==> config.mk <==
export PLATFORM = asap7
export DESIGN_NAME = wave_synth_flat
export DESIGN_NICKNAME = d
export VERILOG_FILES = /design/src/rtl/wave_pkg.sv /design/src/rtl/wave_synth_if.sv /design/src/rtl/wave_half_timer.sv /design/src/rtl/wave_synth.sv /design/src/flat_wrapper.sv
export SDC_FILE = /design/constraint.sdc
export NUM_CORES = 1
export LEC_CHECK = 0
export ABC_AREA = 1
export BUFFER_PORTS_ARGS = -buffer_cell BUFx2_ASAP7_75t_R
export CAP_MARGIN = 20
export CORE_AREA = 1 1 20.2 10.9
export CORNER = BC
export DETAILED_ROUTE_END_ITERATION = 10
export DIE_AREA = 0 0 21.2 11.9
export PLACE_DENSITY = 0.68
export SETUP_SLACK_MARGIN = 10.0
export SYNTH_ARGS = -nofsm -noshare
export SYNTH_HDL_FRONTEND = slang
export SYNTH_HIERARCHICAL = 1
export SYNTH_MINIMUM_KEEP_SIZE = 0
export SYNTH_SLANG_ARGS = --single-unit
export TNS_END_PERCENT = 1
==> constraint.sdc <==
# times in ps, capacitances in fF
create_clock -name clk -period 530 [get_ports clk]
set_input_delay 53 -clock clk [delete_from_list [all_inputs] [get_ports clk]]
set_output_delay 53 -clock clk [all_outputs]
set_load 5 [all_outputs]
==> src/rtl/wave_pkg.sv <==
// Shared types and constants for the square-wave test-pattern generator
// and the wave-analysis path it feeds.
package wave_pkg;

    typedef enum logic [1:0] {
        IDLE = 2'd0,
        HIGH = 2'd1,
        LOW  = 2'd2
    } wave_state_t;

    localparam logic [15:0] MID_LVL       = 16'd567;
    localparam logic [21:0] MIN_HALF_CNT  = 22'd3001;
    localparam logic [11:0] AMP_MAX_PP    = 12'd622;
    // Analyzer min-filter floor; AMP_MAX_PP keeps the low level above it.
    localparam logic [15:0] ANA_MIN_FLOOR = 16'd255;

    function automatic logic [21:0] clamp_half(input logic [21:0] req);
        return (req < MIN_HALF_CNT) ? MIN_HALF_CNT : req;
    endfunction

    function automatic logic [11:0] clamp_amp(input logic [11:0] req);
        return (req > AMP_MAX_PP) ? AMP_MAX_PP : req;
    endfunction

endpackage

==> src/rtl/wave_synth_if.sv <==
// Control and sample bus of wave_synth: master drives the request side,
// slave (the generator) drives the sample/status side.
interface wave_synth_if;

    logic               start;
    logic               stop;
    logic        [21:0] freq;
    logic        [11:0] amp;
    logic signed [15:0] lft_out;
    logic signed [15:0] rght_out;
    logic               busy;
    logic               cycle_done;
    logic        [15:0] periods;

    modport master (
        output start, stop, freq, amp,
        input  lft_out, rght_out, busy, cycle_done, periods
    );

    modport slave (
        input  start, stop, freq, amp,
        output lft_out, rght_out, busy, cycle_done, periods
    );

endinterface

==> src/rtl/wave_half_timer.sv <==
// Half-period timer: counts 0..half_len-1 while enabled, restarts at 0 on load.
module wave_half_timer (
    input  logic        clk,
    input  logic        rst_n,
    input  logic        clr,
    input  logic        en,
    input  logic        load,
    input  logic [21:0] half_len,
    output logic        tc
);

    logic [21:0] cnt;

    always_ff @(posedge clk or negedge rst_n) begin
        if (!rst_n) begin
            cnt <= '0;
        end else if (clr || load) begin
            cnt <= '0;
        end else if (en) begin
            cnt <= cnt + 22'd1;
        end
    end

    assign tc = (cnt == (half_len - 22'd1));

endmodule

==> src/rtl/wave_synth.sv <==
// Square-wave generator centred on MID_LVL. Build with WAVE_SYNTH_RGHT_INV_EN
// defined to make rght_out the mirror of lft_out about MID_LVL.
//
//   state | meaning
//   IDLE  | both channels at MID_LVL, waiting for start
//   HIGH  | left channel at hi_lvl for half_len cycles
//   LOW   | left channel at lo_lvl for half_len cycles, then boundary
module wave_synth
    import wave_pkg::*;
(
    input  logic         clk,
    input  logic         rst_n,
    input  logic         reset,
    wave_synth_if.slave  bus
);

    wave_state_t        state;
    logic        [21:0] half_len_q;
    logic        [15:0] hi_lvl_q;
    logic        [15:0] lo_lvl_q;
    logic               stop_pend;
    logic signed [15:0] lft_q;
    logic signed [15:0] rght_q;
    logic               busy_q;
    logic               cycle_done_q;
    logic        [15:0] periods_q;

    logic        [15:0] amp_w;
    logic        [15:0] hi_nxt;
    logic        [15:0] lo_nxt;
    logic        [21:0] half_nxt;
    logic               go;
    logic               load;
    logic               tc;

    // hi gets the odd half so hi_lvl - lo_lvl equals the clamped amplitude.
    assign amp_w    = {4'd0, clamp_amp(bus.amp)};
    assign lo_nxt   = MID_LVL - (amp_w >> 1);
    assign hi_nxt   = MID_LVL + (amp_w - (amp_w >> 1));
    assign half_nxt = clamp_half(bus.freq);
    assign go       = bus.start && !bus.stop;
    assign load     = (state == IDLE) ? go : tc;

    function automatic logic signed [15:0] rght_of(input logic [15:0] lvl);
`ifdef WAVE_SYNTH_RGHT_INV_EN
        return $signed((MID_LVL << 1) - lvl);
`else
        return $signed(lvl);
`endif
    endfunction

    wave_half_timer u_timer (
        .clk      (clk),
        .rst_n    (rst_n),
        .clr      (reset),
        .en       (state != IDLE),
        .load     (load),
        .half_len (half_len_q),
        .tc       (tc)
    );

    always_ff @(posedge clk or negedge rst_n) begin
        if (!rst_n) begin
            state        <= IDLE;
            half_len_q   <= MIN_HALF_CNT;
            hi_lvl_q     <= MID_LVL;
            lo_lvl_q     <= MID_LVL;
            stop_pend    <= 1'b0;
            lft_q        <= $signed(MID_LVL);
            rght_q       <= $signed(MID_LVL);
            busy_q       <= 1'b0;
            cycle_done_q <= 1'b0;
            periods_q    <= '0;
        end else if (reset) begin
            state        <= IDLE;
            half_len_q   <= MIN_HALF_CNT;
            hi_lvl_q     <= MID_LVL;
            lo_lvl_q     <= MID_LVL;
            stop_pend    <= 1'b0;
            lft_q        <= $signed(MID_LVL);
            rght_q       <= $signed(MID_LVL);
            busy_q       <= 1'b0;
            cycle_done_q <= 1'b0;
            periods_q    <= '0;
        end else begin
            cycle_done_q <= 1'b0;
            if (state != IDLE && bus.stop) begin
                stop_pend <= 1'b1;
            end
            case (state)
                IDLE: begin
                    if (go) begin
                        state      <= HIGH;
                        half_len_q <= half_nxt;
                        hi_lvl_q   <= hi_nxt;
                        lo_lvl_q   <= lo_nxt;
                        lft_q      <= $signed(hi_nxt);
                        rght_q     <= rght_of(hi_nxt);
                        busy_q     <= 1'b1;
                    end
                end
                HIGH: begin
                    if (tc) begin
                        state  <= LOW;
                        lft_q  <= $signed(lo_lvl_q);
                        rght_q <= rght_of(lo_lvl_q);
                    end
                end
                LOW: begin
                    if (tc) begin
                        cycle_done_q <= 1'b1;
                        periods_q    <= periods_q + 16'd1;
                        // A stop arriving on the final LOW cycle still counts.
                        if (stop_pend || bus.stop) begin
                            state     <= IDLE;
                            stop_pend <= 1'b0;
                            lft_q     <= $signed(MID_LVL);
                            rght_q    <= $signed(MID_LVL);
                            busy_q    <= 1'b0;
                        end else begin
                            state      <= HIGH;
                            half_len_q <= half_nxt;
                            hi_lvl_q   <= hi_nxt;
                            lo_lvl_q   <= lo_nxt;
                            lft_q      <= $signed(hi_nxt);
                            rght_q     <= rght_of(hi_nxt);
                        end
                    end
                end
                default: begin
                    state  <= IDLE;
                    lft_q  <= $signed(MID_LVL);
                    rght_q <= $signed(MID_LVL);
                    busy_q <= 1'b0;
                end
            endcase
        end
    end

    assign bus.lft_out    = lft_q;
    assign bus.rght_out   = rght_q;
    assign bus.busy       = busy_q;
    assign bus.cycle_done = cycle_done_q;
    assign bus.periods    = periods_q;

endmodule

==> src/flat_wrapper.sv <==
// flat-port wrapper written by rule: the top's interface ports become plain ports
module wave_synth_flat import wave_pkg::*;
  (clk, rst_n, reset, bus_start, bus_stop, bus_freq, bus_amp, bus_lft_out, bus_rght_out, bus_busy, bus_cycle_done, bus_periods);
  wave_synth_if bus_i ();
  input  logic clk;
  input  logic rst_n;
  input  logic reset;
  input wire logic [$bits(bus_i.start)-1:0] bus_start;
  input wire logic [$bits(bus_i.stop)-1:0] bus_stop;
  input wire logic [$bits(bus_i.freq)-1:0] bus_freq;
  input wire logic [$bits(bus_i.amp)-1:0] bus_amp;
  output wire logic [$bits(bus_i.lft_out)-1:0] bus_lft_out;
  output wire logic [$bits(bus_i.rght_out)-1:0] bus_rght_out;
  output wire logic [$bits(bus_i.busy)-1:0] bus_busy;
  output wire logic [$bits(bus_i.cycle_done)-1:0] bus_cycle_done;
  output wire logic [$bits(bus_i.periods)-1:0] bus_periods;
  assign bus_i.start = bus_start;
  assign bus_i.stop = bus_stop;
  assign bus_i.freq = bus_freq;
  assign bus_i.amp = bus_amp;
  assign bus_lft_out = bus_i.lft_out;
  assign bus_rght_out = bus_i.rght_out;
  assign bus_busy = bus_i.busy;
  assign bus_cycle_done = bus_i.cycle_done;
  assign bus_periods = bus_i.periods;
  wave_synth u_core (.clk(clk), .rst_n(rst_n), .reset(reset), .bus(bus_i));
endmodule
==> results of run 1 <==
## final cells by class
class	instances	area [um^2]	area share, %
Multi-Input combinational cell	451	49.9	49.0
Timing Repair Buffer	80	6.01	5.90
Tap cell	72	2.10	2.06
Tie cell	97	4.24	4.16
Inverter	132	5.86	5.75
Clock inverter	5	0.423	0.415
Clock buffer	10	1.15	1.13
Sequential cell	85	32.2	31.6
## logic make-up after synthesis
family / count (synthesis) / synth area share (%)
simple gates: 264 / 28.7
xor+xnor: 43 / 7.62
flops: 85 / 35.4
buf+inv: 170 / 9.66
compound gates: 144 / 18.5
other cells: 3 / 0.144
## cells in the mapped netlist, types with 3 or more instances
library cell and instances:
INVx1 130, DFFASRHQNx1 85, NOR2x1 75, NAND2x1 67, AND3x1 47, BUFx2 35, XOR2x2 30, OAI21x1 28
AO21x1 26, OA21x2 21, AND2x2 20, NAND3x1 18, AOI21x1 17, AOI22x1 17, AO22x1 11, XNOR2x2 10
AO32x1 8, OA211x2 8, OR4x1 8, NOR2x2 7, NOR3x1 7, NAND2x2 6, OA22x2 3
## state kept, by name, summed over array words and instances, names as in the netlist
signal	count
u_core/bus.busy	1
u_core/bus.rght_out	10
u_core/state	2
u_core/lo_lvl_q	10
u_core/half_len_q	22
u_core/u_timer/cnt	22
u_core/bus.cycle_done	1
u_core/bus.periods	16
u_core/stop_pend	1
## layout by cell type (no fill, tap or decap), drive strengths merged, types with 3 or more instances in the layout
| cell | synthesis | layout |
|---|---|---|
| INV | 132 | 137 |
| BUF | 38 | 90 |
| DFFASRHQN | 85 | 85 |
| TIEHI | 2 | 85 |
| NOR2 | 82 | 82 |
| NAND2 | 73 | 73 |
| AND3 | 47 | 47 |
| XOR2 | 32 | 32 |
| OAI21 | 28 | 28 |
| AO21 | 26 | 26 |
| OA21 | 21 | 21 |
| AND2 | 20 | 20 |
| NAND3 | 18 | 18 |
| AOI22 | 17 | 17 |
| AOI21 | 17 | 17 |
| TIELO | 1 | 12 |
| AO22 | 11 | 11 |
| XNOR2 | 11 | 11 |
| OR4 | 9 | 9 |
| AO32 | 8 | 8 |
| OA211 | 8 | 8 |
| NOR3 | 8 | 8 |
| OA22 | 3 | 3 |
## worst paths after layout
kind	startpoint	to	slack [ps]	cells past startpoint
setup / recovery	u_core/half_len_q[0]$_DFFE_PN1P_	u_core/bus.periods[13]$_DFFE_PN0P_	45	23
hold / removal	bus_freq[13]	u_core/half_len_q[13]$_DFFE_PN0P_	17	2
setup reg to reg	u_core/half_len_q[0]$_DFFE_PN1P_	u_core/bus.periods[13]$_DFFE_PN0P_	45	23
hold reg to reg	u_core/lo_lvl_q[2]$_DFFE_PN1P_	u_core/lo_lvl_q[2]$_DFFE_PN1P_	39	1
max in group asynchronous	rst_n	u_core/lo_lvl_q[4]$_DFFE_PN1P_	372	2
min in group asynchronous	rst_n	u_core/half_len_q[20]$_DFFE_PN0P_	31	1
## through the flow
stage,hold WS [ps],area [um^2]
3_5_place_dp,38.4,100
2_1_floorplan,27.2,95.1
4_1_cts,14.8,102
6_report,17.2,102
5_1_grt,13.5,102
3_3_place_gp,37.7,100
## power by group
group,internal [mW],switching [mW],leakage (nW),total (mW)
Clock,0.0592,0.0888,1.22,0.148
Sequential,0.263,0.0408,9.20,0.304
Combinational,0.215,0.340,41.8,0.555
Total,0.538,0.469,52.3,1.01
## critical path: stages, from the launching register on
cell and delay, ps:
DFFASRHQNx1 47, INVx1 26, NOR2x2 20, NAND2x2 16
NOR2x2 20, NAND2x2 29, NOR2x1 17, AO21x1 24
NAND2x1 12, NOR2x1 10, NOR2x1 11, NAND3x1 11
NOR2x2 13, AND3x1 33, AND3x1 25, NAND2x1 13
NOR2x1 13, NAND2x1 13, NOR2x1 16, AND3x1 28
AND3x1 26, NAND2x1 12, AND2x2 18, NOR2x1 8
## metal layers
metal | up-vias | wire length [um]
M1 | 2452 | -
M2 | 3730 | 882
M3 | 428 | 827
M4 | 74 | 217
M5 | 0 | 44
M6 | 0 | 0
M7 | - | 0
==> out/metrics.cfg, run 1 <==
[status]
status = completed

[detailed_routing]
viasPerCell = 7.17
via_count = 6684
final_antenna_net_count = 0
wl_um = 1970
wl_per_cell_um = 2.11
drt_iter0_drc = 150
first_pass_iters = 4
drc = 0

[cells_and_area]
post-route-util_pct = 54.7
nets = 895
stdcell_count = 932
area.growth.synth_to_final_pct = 11.9
insertedDiodeCount = 0
layout-drive-gt1-share_pct = 24.2
n_fill_cell = 979

[critical_path]
crit_fanout = 6
cp-end-kind = register
path_class = reg -> reg
cp.arrival_ps = 520
startpoint_type = register
required_ps = 566

[synth]
ys_warn_count = 34
ys_types = 39
yosys-top-cells-area = DFFASRHQNx1, NOR2x1, NAND2x1, INVx1, XOR2x2
synthesis.area_um2 = 91.0
async_flop_share_pct = 100
synth-main-ff-cell = DFFASRHQNx1
ys_seq_area_share_pct = 35.4
netlist.area_leader.share_pct = 35.4
yosys_register_bits = 85
postSynthAreaPerCell_um2 = 0.128
synth_area_leader_cell = DFFASRHQNx1
netlist_instances = 709

[cts]
root_buffer = BUFx4
cts_tree = built
clk_pin_slew_ps = 20
cts_inserted_buffers = 9
cts_setup_buffers = 0
cts_hold_buf = 0
htreeDepth = 3
cts_num_sinks = 85
clkLatencyLatePin_ps = 50
cts_buffer_depth = 2
cts_resized = 0

[timing]
max_freq_ghz = 2.06
slew_violations = 0
relSlewSlack_pct = 46.5
hold_violations = 0
rsz0062_at_grt = no
tightest_slew_ps = 171
period_share_pct = 91.4
finalWorstSetupSlack_ps = 45.4
setup_viol = 0
fin_crit_ps = 485
fin_skew_ps = 3.83
setup_tns_ps = 0

[placed_design]
port_buffers = 76
pre_cts_slack_ps = 54.8
dp.final_hpwl_um = 1560
dp_cells = 917
gp_congestion = 0.587

[floorplan]
start_util_pct = 48.8
ios = 89
die-height_um = 11.9
rows = 36
core_area_um2 = 186
die_w_um = 21.2
dieArea_um2 = 252

[global_route]
gr-usage-m4_pct = 3.81
grt_overflow_total = 0
track_usage_pct = 9.75
use_m3_pct = 16.7
top_usage_layer = M2
grt_use_m2_pct = 25.7
grt_pass1_vias = 6049
grt_max_degree = 45
grt_pass1_wl_um = 3110

[pwr]
power_leakage_nw = 52.3
peakVddDrop_mv = 3.09
power.total_mw = 1.01
cellPowerDensity_nw_per_um2 = 9880

[hold_path]
worst_hold_path_type = in -> reg

[job]
cap_violations = 0

Note: power is estimated with default switching activity, not from simulation.
==> run 2, diff against run 1 <==
Settings changed: REMOVE_ABC_BUFFERS set to 1.
==> run 2 against run 1 <==
  * Clock skew up 0.67 ps
  * Via count decreased by 0.18%
  * Setup slack gained 0.39 ps
  * Clock-buffer cell count is 1 higher
  * Final area rose by 0.46%
  * Hold slack lost 1.6 ps
  * Sequential power is essentially flat
  * Combinational power is essentially flat
  * Global-route usage down 0.29 points
  * Maximum frequency about the same
  * Critical path depth stayed put
  * Largest cell class unchanged
  * Largest power group unchanged
  * Highest routed layer unchanged
==> out/metrics.cfg, run 2 (synthesized netlist as in run 1, its figures left out) <==
[global_route]
grt_max_degree = 59
track_usage_pct = 9.46
grt_overflow_total = 0
grt_pass1_vias = 5967
grt_pass1_wl_um = 3040

[critical_path]
required_ps = 566
path_class = reg -> reg
startpoint = u_core/half_len_q[0]$_DFFE_PN1P_
cp.arrival_ps = 520
r2r_start = u_core/half_len_q[0]$_DFFE_PN1P_
startpoint_type = register
crit_fanout = 6
cp-end-kind = register

[cts]
cts_tree = built
root_buffer = BUFx4
clkLatencyLatePin_ps = 51
cts_hold_buf = 0
cts_setup_buffers = 0
htreeDepth = 3
cts_buffer_depth = 2
cts_num_sinks = 85
cts_inserted_buffers = 9
cts_resized = 0
clk_pin_slew_ps = 21

[floorplan]
ios = 89
die_w_um = 21.2
die-height_um = 11.9
rows = 36
dieArea_um2 = 252
core_area_um2 = 186
start_util_pct = 48.8

[detailed_routing]
drc = 0
final_antenna_net_count = 0
drt-m2-wl_um = 888
wl_um = 1920
viasPerCell = 7.15
via_count = 6672
m3_length_um = 767
wl_per_cell_um = 2.06
maxUsedRoutingLayer = M5
first_pass_iters = 6
drt_iter0_drc = 125
routed-wl-m4_um = 210

[cells_and_area]
n_fill_cell = 1015
area.growth.synth_to_final_pct = 12.4
layout_common_cells = INVx1, DFFASRHQNx1, TIEHIx1, BUFx2, NOR2x1
mostFrequentLayoutCell = INVx1
insertedDiodeCount = 0
nets = 895
multiInputGateArea_um2 = 49.9
regArea_um2 = 32.2
layout-drive-gt1-share_pct = 24.3

[timing]
tightest_slew_ps = 232
hold_violations = 0
hold_slack_ps = 15.6
fin_skew_ps = 4.50
max_freq_ghz = 2.07
relSlewSlack_pct = 27.6
fin_crit_ps = 484
rsz0062_at_grt = no
setup_viol = 0
slew_violations = 0
setup_tns_ps = 0
period_share_pct = 91.4

[pwr]
cellPowerDensity_nw_per_um2 = 9990
seqPwrFrac_pct = 29.8
p_switching_mw = 0.475
comb_power_share_pct = 54.4
power.total_mw = 1.02
switching_share_pct = 46.4
clock_power_share_pct = 15.9
peakVddDrop_mv = 2.96
p_int_mw = 0.548
power_leakage_nw = 52.5

[placed_design]
port_buffers = 76
gp_congestion = 0.594
dp.final_hpwl_um = 1540

[hold_path]
worst_hold_path_type = in -> reg
hp-start = bus_freq[18]

[job]
cap_violations = 0

[status]
status = completed

## run 2: cell count changes in the layout (fill, tap and decap cells not counted), sizes merged
cell / before / now
BUF: 90 / 91
CKINVDC: 0 / 1
INV: 137 / 136
## run 2: power by group through the flow
| stage | clock (mW) | combinational (mW) | sequential [mW] |
|---|---|---|---|
| 2_1_floorplan | 0 | 0.456 | 0.303 |
| 3_3_place_gp | 0 | 0.549 | 0.310 |
| 3_5_place_dp | 0 | 0.554 | 0.310 |
| 4_1_cts | 0.164 | 0.555 | 0.304 |
| 5_1_grt | 0.172 | 0.579 | 0.307 |
| 6_report | 0.162 | 0.556 | 0.304 |
## run 2: final timing paths
check                                                          end  slack [ps]  depth (start not counted)
worst max-delay path            u_core/bus.periods[13]$_DFFE_PN0P_          46                         23
worst min register to register      u_core/lo_lvl_q[8]$_DFFE_PN0P_          39                          1
max in group asynchronous         u_core/half_len_q[5]$_DFFE_PN1P_         388                          2
worst min-delay path             u_core/half_len_q[18]$_DFFE_PN0P_          16                          2
min in group asynchronous         u_core/half_len_q[6]$_DFFE_PN0P_          44                          1
worst max register to register  u_core/bus.periods[13]$_DFFE_PN0P_          46                         23
## run 2: metal layers
metal  vias to the layer above  track usage, %
M1                        2451               -
M2                        3687            26.2
M7                           -               0
M6                           0               0
M5                           0            2.16
M4                          67            3.00
M3                         467            15.3
## run 2: cell type report
class | count | share of cell area, %
Tie cell | 97 | 4.15
Clock inverter | 5 | 0.698
Tap cell | 72 | 2.05
Sequential cell | 85 | 31.5
Timing Repair Buffer | 80 | 5.87
Clock buffer | 11 | 1.30
Inverter | 132 | 5.73
Multi-Input combinational cell | 451 | 48.7
## run 2: per-stage QoR
stage	util, %	cell area [um^2]	std cells	setup WS [ps]
after floorplan	-	92.2	765	87.2
after global placement	53.8	100	917	70.3
after detailed placement	53.8	100	917	55.8
after CTS	54.9	102	933	51.7
after global routing	54.9	102	933	28.0
final	54.9	102	933	45.8
## run 2: critical path, stage by stage (launching register included)
cell,delay (ps)
DFFASRHQNx1,47
INVx1,28
NOR2x2,20
NAND2x2,16
NOR2x2,19
NAND2x2,29
NOR2x1,17
AO21x1,24
NAND2x1,11
NOR2x1,9
NOR2x1,11
NAND3x1,11
NOR2x2,12
AND3x1,32
AND3x1,25
NAND2x1,13
NOR2x1,13
NAND2x1,13
NOR2x1,16
AND3x1,29
AND3x1,27
NAND2x1,13
AND2x2,19
NOR2x1,7
